**src/rtl/uart_rx_framer.sv**
```systemverilog
// uart_rx_framer: UART receive framer for uart_lite.
// Synchronises the serial line and finds the start bit. Recovers 5..9 data bits (LSB first),
// optional parity and 1 or 2 stop bits with a 3-sample mid-bit majority vote.
// Each character is presented with its error flags in a one-entry valid/ready output register.
// Optional feature macro: UART_RX_FRAMER_BREAK_DETECT_EN (line-break detection on break_o).
module uart_rx_framer #(
  parameter int   OVERSAMPLING  = 16,
  parameter logic IDLE_POLARITY = 1'b1,
  parameter int   DATA_BITS     = 8,
  parameter int   PARITY_MODE   = 0,
  parameter int   STOP_BITS     = 1
) (
  input  logic                 clk_i,
  input  logic                 rst_ni,
  input  logic                 rx_i,
  output logic [DATA_BITS-1:0] char_o,
  output logic                 parity_err_o,
  output logic                 frame_err_o,
  output logic                 valid_o,
  input  logic                 ready_i,
  output logic                 overrun_o,
  output logic                 break_o
);

  localparam int                CNT_W         = $clog2(OVERSAMPLING);
  localparam logic [CNT_W-1:0]  BIT_RELOAD    = CNT_W'(OVERSAMPLING - 1);
  localparam logic [CNT_W-1:0]  HALF_RELOAD   = CNT_W'(OVERSAMPLING / 2 - 1);
  localparam logic [CNT_W-1:0]  CNT_TWO       = CNT_W'(2);
  localparam logic [CNT_W-1:0]  CNT_ONE       = CNT_W'(1);
  localparam logic              ACTIVE_LEVEL  = ~IDLE_POLARITY;
  localparam logic [3:0]        LAST_DATA_IDX = 4'(DATA_BITS - 1);
  localparam logic              LAST_STOP_IDX = 1'(STOP_BITS - 1);
  localparam bit                PARITY_EN     = (PARITY_MODE != 0);
  localparam bit                PARITY_ODD    = (PARITY_MODE == 1);

  typedef enum logic [2:0] {
    ST_IDLE,
    ST_START,
    ST_DATA,
    ST_PARITY,
    ST_STOP
  } state_t;

  state_t               state_q;
  state_t               state_d;

  logic                 rx_meta_q;
  logic                 rxs_q;
  logic                 rxs_prev_q;

  logic [CNT_W-1:0]     cnt_q;
  logic                 samp2_q;
  logic                 samp1_q;

  logic [3:0]           bit_idx_q;
  logic                 stop_idx_q;
  logic [DATA_BITS-1:0] shift_q;
  logic                 par_err_q;
  logic                 frm_err_q;

  logic                 vote;
  logic                 decide;
  logic                 start_edge;
  logic                 last_data;
  logic                 last_stop;
  logic                 frame_done;
  logic                 frm_err_fin;
  logic                 is_break;

  // The line is asynchronous: two flops for metastability, a third remembers the previous
  // synchronised level so an idle->active transition can be recognised.
  always_ff @(posedge clk_i or negedge rst_ni) begin
    if (!rst_ni) begin
      rx_meta_q  <= IDLE_POLARITY;
      rxs_q      <= IDLE_POLARITY;
      rxs_prev_q <= IDLE_POLARITY;
    end else begin
      rx_meta_q  <= rx_i;
      rxs_q      <= rx_meta_q;
      rxs_prev_q <= rxs_q;
    end
  end

  // Samples taken at counter 2 and 1 combine with the live level at counter 0.
  assign vote        = (samp2_q & samp1_q) | (samp2_q & rxs_q) | (samp1_q & rxs_q);
  assign decide      = (state_q != ST_IDLE) && (cnt_q == '0);
  assign start_edge  = (rxs_prev_q == IDLE_POLARITY) && (rxs_q == ACTIVE_LEVEL);
  assign last_data   = (bit_idx_q == LAST_DATA_IDX);
  assign last_stop   = (stop_idx_q == LAST_STOP_IDX);
  assign frame_done  = (state_q == ST_STOP) && decide && last_stop;
  assign frm_err_fin = frm_err_q | (vote != IDLE_POLARITY);

  // State register.
  always_ff @(posedge clk_i or negedge rst_ni) begin
    if (!rst_ni) begin
      state_q <= ST_IDLE;
    end else begin
      state_q <= state_d;
    end
  end

  // Next-state logic: every transition out of a bit state happens on a bit decision.
  always_comb begin
    state_d = state_q;
    case (state_q)
      ST_IDLE: begin
        if (start_edge) begin
          state_d = ST_START;
        end
      end
      ST_START: begin
        if (decide) begin
          state_d = (vote == ACTIVE_LEVEL) ? ST_DATA : ST_IDLE;
        end
      end
      ST_DATA: begin
        if (decide && last_data) begin
          state_d = PARITY_EN ? ST_PARITY : ST_STOP;
        end
      end
      ST_PARITY: begin
        if (decide) begin
          state_d = ST_STOP;
        end
      end
      ST_STOP: begin
        if (decide && last_stop) begin
          state_d = ST_IDLE;
        end
      end
      default: begin
        state_d = ST_IDLE;
      end
    endcase
  end

  // Bit timer and vote samples. The first wait is half a bit so decisions land mid-bit;
  // the samples are preloaded on the start edge so very small oversampling still votes sanely.
  always_ff @(posedge clk_i or negedge rst_ni) begin
    if (!rst_ni) begin
      cnt_q   <= '0;
      samp2_q <= IDLE_POLARITY;
      samp1_q <= IDLE_POLARITY;
    end else if (state_q == ST_IDLE) begin
      cnt_q <= start_edge ? HALF_RELOAD : '0;
      if (start_edge) begin
        samp2_q <= rxs_q;
        samp1_q <= rxs_q;
      end
    end else begin
      cnt_q <= (cnt_q == '0) ? BIT_RELOAD : (cnt_q - CNT_ONE);
      if (cnt_q == CNT_TWO) begin
        samp2_q <= rxs_q;
      end
      if (cnt_q == CNT_ONE) begin
        samp1_q <= rxs_q;
      end
    end
  end

  // Frame assembly: data shifts in from the top so the first bit ends up in bit 0;
  // parity and stop errors accumulate until the frame completes.
  always_ff @(posedge clk_i or negedge rst_ni) begin
    if (!rst_ni) begin
      bit_idx_q  <= '0;
      stop_idx_q <= 1'b0;
      shift_q    <= '0;
      par_err_q  <= 1'b0;
      frm_err_q  <= 1'b0;
    end else if (decide) begin
      case (state_q)
        ST_START: begin
          bit_idx_q  <= '0;
          stop_idx_q <= 1'b0;
          par_err_q  <= 1'b0;
          frm_err_q  <= 1'b0;
        end
        ST_DATA: begin
          shift_q   <= {vote, shift_q[DATA_BITS-1:1]};
          bit_idx_q <= bit_idx_q + 4'd1;
        end
        ST_PARITY: begin
          par_err_q <= PARITY_ODD ? ~((^shift_q) ^ vote) : ((^shift_q) ^ vote);
        end
        ST_STOP: begin
          frm_err_q  <= frm_err_fin;
          stop_idx_q <= 1'b1;
        end
        default: begin
        end
      endcase
    end
  end

`ifdef UART_RX_FRAMER_BREAK_DETECT_EN
  logic all_active_q;

  // Tracks whether every data, parity and stop vote so far has been the active level.
  always_ff @(posedge clk_i or negedge rst_ni) begin
    if (!rst_ni) begin
      all_active_q <= 1'b0;
    end else if (decide) begin
      if (state_q == ST_START) begin
        all_active_q <= 1'b1;
      end else begin
        all_active_q <= all_active_q & (vote == ACTIVE_LEVEL);
      end
    end
  end

  assign is_break = all_active_q && (vote == ACTIVE_LEVEL);

  // Break indication rises after an all-active frame and drops once the line is seen idle.
  always_ff @(posedge clk_i or negedge rst_ni) begin
    if (!rst_ni) begin
      break_o <= 1'b0;
    end else if (frame_done && is_break) begin
      break_o <= 1'b1;
    end else if (rxs_q == IDLE_POLARITY) begin
      break_o <= 1'b0;
    end
  end
`else
  assign is_break = 1'b0;
  assign break_o  = 1'b0;
`endif

  // Output slot: a completed frame loads if the slot is empty or being drained this cycle,
  // otherwise it is dropped and reported. The held character never changes while stalled.
  always_ff @(posedge clk_i or negedge rst_ni) begin
    if (!rst_ni) begin
      char_o       <= '0;
      parity_err_o <= 1'b0;
      frame_err_o  <= 1'b0;
      valid_o      <= 1'b0;
      overrun_o    <= 1'b0;
    end else begin
      overrun_o <= 1'b0;
      if (valid_o && ready_i) begin
        valid_o <= 1'b0;
      end
      if (frame_done && !is_break) begin
        if (!valid_o || ready_i) begin
          char_o       <= shift_q;
          parity_err_o <= par_err_q;
          frame_err_o  <= frm_err_fin;
          valid_o      <= 1'b1;
        end else begin
          overrun_o <= 1'b1;
        end
      end
    end
  end

endmodule

```
**config.mk**
```make
export PLATFORM = ihp-sg13g2
export DESIGN_NAME = uart_rx_framer
export DESIGN_NICKNAME = d
export VERILOG_FILES = /design/src/rtl/uart_rx_framer.sv
export SDC_FILE = /design/constraint.sdc
export NUM_CORES = 1
export LEC_CHECK = 0
export BUFFER_PORTS_ARGS = -buffer_cell sg13g2_buf_4
export CAP_MARGIN = 20
export CELL_PAD_IN_SITES_DETAIL_PLACEMENT = 2
export CELL_PAD_IN_SITES_GLOBAL_PLACEMENT = 2
export CORE_ASPECT_RATIO = 0.8
export CORE_UTILIZATION = 44
export CTS_BUF_LIST = sg13g2_buf_16
export DETAILED_ROUTE_END_ITERATION = 10
export PLACE_DENSITY_LB_ADDON = 0.1
export REMOVE_ABC_BUFFERS = 1
export SYNTH_ARGS = -nofsm -noshare
export SYNTH_HDL_FRONTEND = slang
export SYNTH_SLANG_ARGS = --single-unit
```
**constraint.sdc**
```tcl
create_clock -name clk_i -period 3.5 [get_ports clk_i]
set_input_delay 0.35 -clock clk_i [delete_from_list [all_inputs] [get_ports clk_i]]
set_output_delay 0.35 -clock clk_i [all_outputs]
set_load 0.05 [all_outputs]
```
# == Yosys cells after proc, flatten, opt, wreduce, memory -nomap -nowiden ==
# Index checks and enable logic that the tools add are counted.
# W data, S select, Z words.
# word_totals
out_inout_bits,13
ff_bits,39
word_cells,91
# classes
reduce_logical,26
n_eq_ne,12
n_addsub,2
bitwise_logic,10
muxes,24
# op_table
op,n
$mux W3,6
$pmux W3 S5,1
$reduce_and A2 Y1,7
$mux W1,10
$reduce_bool A2 Y1,5
$mux W4,2
$ne A2 B2 Y1 const B,4
$pmux W4 S2,1
$reduce_xor A8 Y1,1
$logic_and A1 B1 Y1,7
$eq A3 B2 Y1 const B,2
$pmux W1 S2,3
$reduce_and A5 Y1,1
$add A4 B1 Y4 const B,1
$eq A4 B1 Y1 const B,1
$eq A4 B2 Y1 const B,1
$eq A4 B3 Y1 const B,1
$logic_not A4 Y1,1
$sub A4 B1 Y4 const B,1
$and A1 B1 Y1,3
$eq A3 B1 Y1 const B,1
$eq A3 B3 Y1 const B,1
$logic_not A3 Y1,1
$not A1 Y1,3
7 further kinds,9

# == Depth between registers and ports, before layout ==
# Gate-level depths: netlist (run 1).
# depth
ltp_word,6
depth_mapped,6
depth_no_buf,5

# == Worst setup path after synthesis (run 1) ==
# No wires, ideal clock.
# synth_timing
path_kind,reg2reg
from,register cnt_q[0]
to,register shift_q[0]
stages_incl_launch_ff,6
n_path_buf,1
path_slack_ns,2.390
setup_ns,0.122
period_less_slack_ns,1.110
arrival_time_ns,0.988
cell_sequence,dfrbpq_1 > nor4_2 > nand2b_2 > buf_4 > nor2_2 > mux2_1
# synth_between
elab_chain_len,3
# synth_lines
item,line,text
"start, declared",51,logic [CNT_W-1:0] cnt_q;
"start signal, assigned",145,cnt_q <= start_edge ? HALF_RELOAD : '0;
"start signal, assigned",151,cnt_q <= (cnt_q == '0) ? BIT_RELOAD : (cnt_q - CNT_ONE);
$logic_not A4 Y1,86,assign decide = (state_q != ST_IDLE) && (cnt_q == '0);
$logic_and A1 B1 Y1,86,
$reduce_and A2 Y1 (no source line),-,
"end signal, assigned",179,"shift_q <= {vote, shift_q[DATA_BITS-1:1]};"
"end, declared",57,logic [DATA_BITS-1:0] shift_q;
# Every way passes these cells.
# A chain may end at the register's enable or synchronous reset.

# == Worst setup path after layout (run 1) ==
# layout_timing
from,register cnt_q[0]
to,register char_o[4]
# layout_between
elab_chain_len,5
# layout_lines
item,line,text
$logic_not A4 Y1,86,
$logic_and A1 B1 Y1,86,
$logic_and A1 B1 Y1 (2 in a row),90,assign frame_done = (state_q == ST_STOP) && decide && last_stop;
$reduce_and A2 Y1 (no source line),-,
"end signal, assigned",244,char_o <= shift_q;
"end, declared",16,"output logic [DATA_BITS-1:0] char_o,"
# Every way passes these cells.

==> qor.yml, run 1 <==
status:
  status: "finished, final reports clean"
die:
  boundaryPins: 17
  die_h_um: 111.3
  rows: 19
  nWellTaps: 0
  die_w_um: 130.4
  dieArea_um2: 14520
  start_util_pct: 46.94
  coreArea_um2: 6826
global_routing:
  grt_pass1_vias: 1405
  antenna_found_initial: 0
  grt_pass1_wl_mm: 9.576
  grt_max_degree: 9
  grt_overflow: 0
  track_usage_pct: 6.066
sta:
  finalHoldViolations: 0
  drv_fanout: 0
  finalCritPeriodShare_pct: 40.96
  max_slew.worst_pin.slew_ns: 0.3544
  tns_ns: 0
  rsz0062_at_grt: "no"
  whs_ns: 0.1937
  fmax_ghz: 0.6975
  skew_ns: 0.0009608
  slew_headroom_pct: 85.87
  finalSetupViolCount: 0
  drv_slew: 0
  layout_setup_ws_ns: 2.066
  final.min_clock_period_ns: 1.434
worst_setup_path:
  setup.worst_path.end_class: "register"
  rrSetupSlack_ns: 2.07
  path_cells: "or4_1, nor2_1, and4_1, buf_1, mux2_1"
  crit_slowest_cell: "or4_1"
  cp_data_required_time_ns: 3.54
  cp_top_family: "simple AND/OR/NAND/NOR gates"
  start_kind: "register"
  worstPathMaxFanout: 8
  path_buf_inv: 1
  slowest_delay_ns: 0.28
  arrival_ns: 1.47
  path_class: "reg2reg"
layout:
  nFillCells: 393
  area_growth_pct: 20.16
  diodes: 0
  final_layout_size_suffix_gt1_share_pct: 14.74
  fin_nets: 195
pwr:
  p_sw_uw: 430.5
  swShare_pct: 25.14
  power_frac_comb_pct: 21.4
  powerDensity_nw_per_um2: 444.7
  internal_power_mw: 1.282
  leakagePower_nw: 210.5
  vdd_drop_max_v: 0.002268
  pwr-share-clk_pct: 30.1
  seq_power_share_pct: 48.6
clocking:
  post_cts_resized: 0
  cts_tree: "built"
  clk_pin_slew_ns: 0.02
  numClockSinks: 39
  cts_buffer_depth: 2
  clk_latency_ns: 0.16
  cts_setup_buffers: 0
  cts_buffers: 9
  postCtsHoldBufs: 0
  ctsRootBufferMaster: "buf_16"
  htree_levels: 3
synth:
  muxShareOfSynthArea_pct: 9.061
  ys_top_cells_by_area: "dfrbpq_1 60%, mux2_1 9.1%, o21ai_1 5.4%"
  yosys.area_share.xor_xnor_pct: 4.077
  synth_compound_area_share_pct: 10.19
  syn_area_um2: 3204
  yosysWarnings: 1
  ys_seq_area_share_pct: 59.63
  synth.distinct_cells: 26
  synth_comb_area_leader: "simple AND/OR/NAND/NOR gates"
  avgSynthCellArea_um2: 20.03
  yosys.area_share.simple_pct: 13.42
  ys_seq_elements: 39
  syn_inst: 160
  yosysTopAreaCellShare_pct: 59.63
  synth_top_cell_by_area: "dfrbpq_1"
placement:
  dp_hpwl_mm: 4.165
  port_buffers: 15
  place_ws_ns: 2.073
  gp_congestion: 0.4890
route:
  vias: 1266
  viasPerCell: 6.663
  drtIter0Drc: 48
  drt-total-wl_mm: 5.698
  ant_nets: 0
  dr.pass1.iters: 4
  wl_per_cell_um: 29.99
  route.detailed.drc: 0
hold_path:
  hp-class: "reg2reg"
flow_run:
  maxCapViolCount: 0
==> through the flow <==
step | utilization, % | cells | area, um^2 | power, mW
after floorplan | - | 154 | 3139 | 1.073
final | 56.41 | 190 | 3850 | 1.712
after global routing | 56.41 | 190 | 3850 | 1.796
after global placement | 50.35 | 180 | 3436 | 1.170
after detailed placement | 50.35 | 180 | 3436 | 1.196
after CTS | 56.41 | 190 | 3850 | 1.722
==> synthesized netlist by cell type <==
cell       n
a22oi_1    5
or4_1      1
and4_1     1
nand3b_1   1
a21oi_1   11
xnor2_1    9
o21ai_1   19
buf_4      3
buf_1      3
nand3_1    2
nor2b_1    3
nor4_1     2
mux2_1    16
nor3_1     2
nor2_1    14
nand2_1    6
nand2b_2   1
nor2_2     1
dfrbpq_1  39
nand2b_1   6
nor4_2     1
nand4_1    2
nor3_2     1
tielo      1
inv_1      8
and2_1     2
==> final timing paths <==
path / startpoint / to / cells past startpoint
min in group asynchronous: rst_ni / rx_meta_q$_DFF_PN1_ / 1
max in group asynchronous: rst_ni / shift_q[3]$_DFFE_PN0P_ / 3
hold reg to reg: rx_meta_q$_DFF_PN1_ / rxs_q$_DFF_PN1_ / 0
setup / recovery: cnt_q[0]$_DFF_PN0_ / char_o[4]$_DFFE_PN0P_ / 5
setup reg to reg: cnt_q[0]$_DFF_PN0_ / char_o[4]$_DFFE_PN0P_ / 5
hold / removal: rx_meta_q$_DFF_PN1_ / rxs_q$_DFF_PN1_ / 0
==> worst register-to-register path, stage delays in order, from the launching register on <==
cell	delay, ns
dfrbpq_1	0.23
or4_1	0.28
nor2_1	0.11
and4_1	0.24
buf_1	0.24
mux2_1	0.21
==> layer usage <==
| metal | track usage [%] | vias up | wire (um) |
|---|---|---|---|
| Metal5 | 0 | - | 14 |
| Metal1 | - | 649 | - |
| Metal3 | 8.638 | 20 | 2441 |
| Metal4 | 0 | 4 | 65 |
| Metal2 | 16.81 | 593 | 3175 |
==> sequential cells by signal, indices dropped and copies added, names as in the netlist, 3 cells and up <==
name and cells:
state_q 3, shift_q 8, bit_idx_q 4, char_o 8
cnt_q 4
==> cell usage in the layout (no fill, tap or decap), types with 2 or more instances in the layout <==
master,synthesis,layout
xnor2_1,9,9
and2_1,2,2
nor2b_1,3,3
a22oi_1,5,5
a21oi_1,11,11
dfrbpq_1,39,39
buf_4,3,15
mux2_1,16,16
nand3_1,2,2
nor3_1,2,2
nand2_1,6,6
inv_1,8,9
nor2_1,14,14
nand2b_1,6,6
o21ai_1,19,19
nand4_1,2,2
nor4_1,2,2
buf_1,3,11
buf_16,0,9
==> logic make-up (layout without fill, tap and decap cells) <==
group / count (synthesis) / count (layout)
AO/OA/AOI/OAI: 35 / 35
XOR/XNOR: 9 / 9
buffers and inverters: 14 / 44
flip-flops: 39 / 39
multiplexers: 16 / 16
other: 1 / 1
AND/OR/NAND/NOR: 46 / 46
==> power by group through the flow <==
| stage | registers [mW] | clock network (mW) | logic [mW] |
|---|---|---|---|
| final | 0.832 | 0.515 | 0.366 |
| after global routing | 0.844 | 0.539 | 0.413 |
| after CTS | 0.832 | 0.520 | 0.370 |
| after detailed placement | 0.836 | 0 | 0.360 |
| after global placement | 0.827 | 0 | 0.342 |
| after floorplan | 0.842 | 0 | 0.231 |
==> area by class of cell <==
class	count	area, um^2	share of cell area (%)
multi-input cells	106	1178	30.58
inverters	8	43.55	1.131
repair buffers	26	297.6	7.729
clock buffers	9	408.2	10.60
clock inverters	1	5.443	0.1414
tie cells	1	7.258	0.1885
flip-flops and latches	39	1911	49.62
Power figures use the tool's default switching activity.
==> inputs of run 2 (changes only) <==
--- a/config.mk
+++ b/config.mk
@@ -5,12 +5,13 @@
 export SDC_FILE = /design/constraint.sdc
 export NUM_CORES = 1
 export LEC_CHECK = 0
+export ABC_AREA = 1
 export BUFFER_PORTS_ARGS = -buffer_cell sg13g2_buf_4
 export CAP_MARGIN = 20
 export CELL_PAD_IN_SITES_DETAIL_PLACEMENT = 2
 export CELL_PAD_IN_SITES_GLOBAL_PLACEMENT = 2
 export CORE_ASPECT_RATIO = 0.8
-export CORE_UTILIZATION = 44
+export CORE_UTILIZATION = 40
 export CTS_BUF_LIST = sg13g2_buf_16
 export DETAILED_ROUTE_END_ITERATION = 10
 export PLACE_DENSITY_LB_ADDON = 0.1
==> constraint.sdc (replaced) <==
create_clock -name clk_i -period 1.35 [get_ports clk_i]
set_input_delay 0.135 -clock clk_i [delete_from_list [all_inputs] [get_ports clk_i]]
set_output_delay 0.135 -clock clk_i [all_outputs]
set_load 0.05 [all_outputs]
==> run 2 against run 1 <==
  * Final area up 3.7%
  * Via count rose by 6.6%
  * Worst setup slack got worse by 1.9 ns
  * Synthesized area increased by 4.2%
  * Routed wire length grew 5.9%
  * Sequential power rose to 2.6 times the previous value
  * Sequential cell count is the same
  * Critical path type unchanged
  * Critical endpoint is now char_o[6]$_DFFE_PN0P_
  * Largest power group unchanged
==> qor.yml, run 2 <==
route:
  vias: 1349
  drtIter0Drc: 56
  viasPerCell: 5.891
  wl_metal2_mm: 3.248
  wl_per_cell_um: 26.36
  ant_nets: 0
  dr.pass1.iters: 4
  drt-total-wl_mm: 6.036
  wl_metal4_um: 35
  routed-wl-metal3_mm: 2.751
  route.detailed.drc: 0
global_routing:
  antenna_found_initial: 0
  grt_max_degree: 9
  track_usage_pct: 5.590
  grt_pass1_vias: 1507
  grt_pass1_wl_mm: 9.691
  grt_overflow: 0
sta:
  whs_ns: 0.09572
  fmax_ghz: 0.8135
  finalCritPeriodShare_pct: 91.05
  slew_headroom_pct: 90.35
  skew_ns: 0.002736
  max_slew.worst_pin.slew_ns: 0.2420
  finalHoldViolations: 0
  final.min_clock_period_ns: 1.229
  tns_ns: 0
  drv_fanout: 0
  rsz0062_at_grt: "no"
  drv_slew: 0
  finalSetupViolCount: 0
pwr:
  vdd_drop_max_v: 0.009789
  leakagePower_nw: 276.6
  power_mw: 4.554
  powerDensity_nw_per_um2: 1140
layout:
  seq_area_um2: 1911
  diodes: 0
  layout_common_cells: "39 x dfrbpq_1, 33 x nand2_1, 24 x inv_1"
  top_regs: "char_o: 8 flops, shift_q: 8 flops"
  stdcell_count: 229
  nFillCells: 507
  multi_input_area_um2: 1174
  postLayoutCellArea_um2: 3993
  fin_nets: 234
  final_layout_size_suffix_gt1_share_pct: 19.65
  final_common_cell: "dfrbpq_1"
  area_growth_pct: 19.62
synth:
  synth_common_cells: "39 x dfrbpq_1, 33 x nand2_1, 23 x inv_1"
  synth.distinct_cells: 27
  ys_seq_area_share_pct: 57.23
  ys_seq_elements: 39
  ys.flop_type: "dfrbpq_1"
  yosysWarnings: 1
  avgSynthCellArea_um2: 17.21
  syn_inst: 194
  syn_area_um2: 3338
  yosysTopAreaCellShare_pct: 57.23
  yosysMostFrequentCell: "dfrbpq_1"
  yosys.area_share.simple_pct: 19.89
  yosys.area_share.xor_xnor_pct: 3.913
  synth_comb_area_leader: "simple AND/OR/NAND/NOR gates"
  synth_top_cell_by_area: "dfrbpq_1"
  ys_top_cells_by_area: "dfrbpq_1 57%, nand2_1 7.2%, o21ai_1 4.1%"
  muxShareOfSynthArea_pct: 1.630
  synth_compound_area_share_pct: 9.728
placement:
  port_buffers: 15
  place_area_um2: 3580
  gp_congestion: 0.4855
  dp_hpwl_mm: 4.571
  dpl.cell_count: 219
clocking:
  clk_latency_ns: 0.16
  ctsRootBufferMaster: "buf_16"
  cts_buffers: 9
  cts_setup_buffers: 0
  cts_tree: "built"
  clk_pin_slew_ns: 0.02
  htree_levels: 3
  post_cts_resized: 0
  numClockSinks: 39
  cts_buffer_depth: 2
  postCtsHoldBufs: 0
worst_setup_path:
  path_cells: "inv_1, nor3_1, nor2b_2, nand2_2, nor2b_2, buf_8, buf_2, nor2_1, a21oi_2"
  crit_slowest_cell: "dfrbpq_1"
  crit_path_frequent_cell: "nor2b_2"
  setup.worst_path.end_class: "register"
  path_class: "reg2reg"
  arrival_ns: 1.27
  start_kind: "register"
  worstPathMaxFanout: 8
  slowest_delay_ns: 0.22
  cp_data_required_time_ns: 1.39
die:
  boundaryPins: 17
  die_h_um: 116.7
  coreArea_um2: 8078
  nWellTaps: 0
  die_w_um: 137.1
  start_util_pct: 41.33
  dieArea_um2: 16010
  rows: 21
hold_path:
  hp-class: "in2reg"
status:
  status: "finished, final reports clean"
flow_run:
  maxCapViolCount: 0
-- run 2: final timing paths --
path	startpoint	to	slack, ns	cells past startpoint
max	state_q[2]$_DFFE_PN0P_	char_o[6]$_DFFE_PN0P_	0.12	9
min in group asynchronous	rst_ni	shift_q[0]$_DFFE_PN0P_	0.20	1
max reg2reg	state_q[2]$_DFFE_PN0P_	char_o[6]$_DFFE_PN0P_	0.12	9
max in group asynchronous	rst_ni	rxs_q$_DFF_PN1_	0.86	2
min	rx_i	rx_meta_q$_DFF_PN1_	0.1	2
min reg2reg	rx_meta_q$_DFF_PN1_	rxs_q$_DFF_PN1_	0.19	0
-- run 2: final cells by class --
class / count / share of cell area (%)
flip-flops and latches: 39 / 47.84
multi-input cells: 124 / 29.40
clock buffers: 9 / 10.22
repair buffers: 29 / 8.542
inverters: 26 / 3.680
tie cells: 1 / 0.1817
clock inverters: 1 / 0.1363
-- run 2: critical path: cells and delay by family, from the launching register on --
family | cells | cell delay (ns)
AOI/OAI and AO/OA | 1 | 0.06
buffers and inverters | 3 | 0.30
DFF | 1 | 0.22
and+or+nand+nor | 5 | 0.54
-- run 2: logic make-up (layout without fill, tap and decap cells) --
logic type	after synthesis	after routing
other	1	1
buffers and inverters	30	65
xor gates and xnor gates	9	9
AOI/OAI and AO/OA	33	33
DFF	39	39
and+or+nand+nor	79	79
muxes	3	3
-- run 2: routing by layer --
layer   part of all wire (%)  vias to the layer above  global-route usage (%)
Metal1                     -                      721                       -
Metal2                    54                      620                   14.07
Metal3                    46                        8                   8.959
Metal4                  0.58                        0                       0
Metal5                     0                        -                       0
-- run 2: power breakdown --
part,switching [mW],total [mW],internal [mW]
Combinational,0.666,1.07,0.399
Sequential,0.160,2.15,1.99
Clock,0.370,1.34,0.968
-- run 2: per-stage QoR --
| step | utilization (%) | worst slack, ns |
|---|---|---|
| floorplan | - | 0.1436 |
| global placement | 44.32 | 0.1726 |
| detailed placement | 44.32 | 0.1258 |
| CTS | 49.44 | 0.1129 |
| global route | 49.44 | 0.02048 |
| finish | 49.44 | 0.1208 |
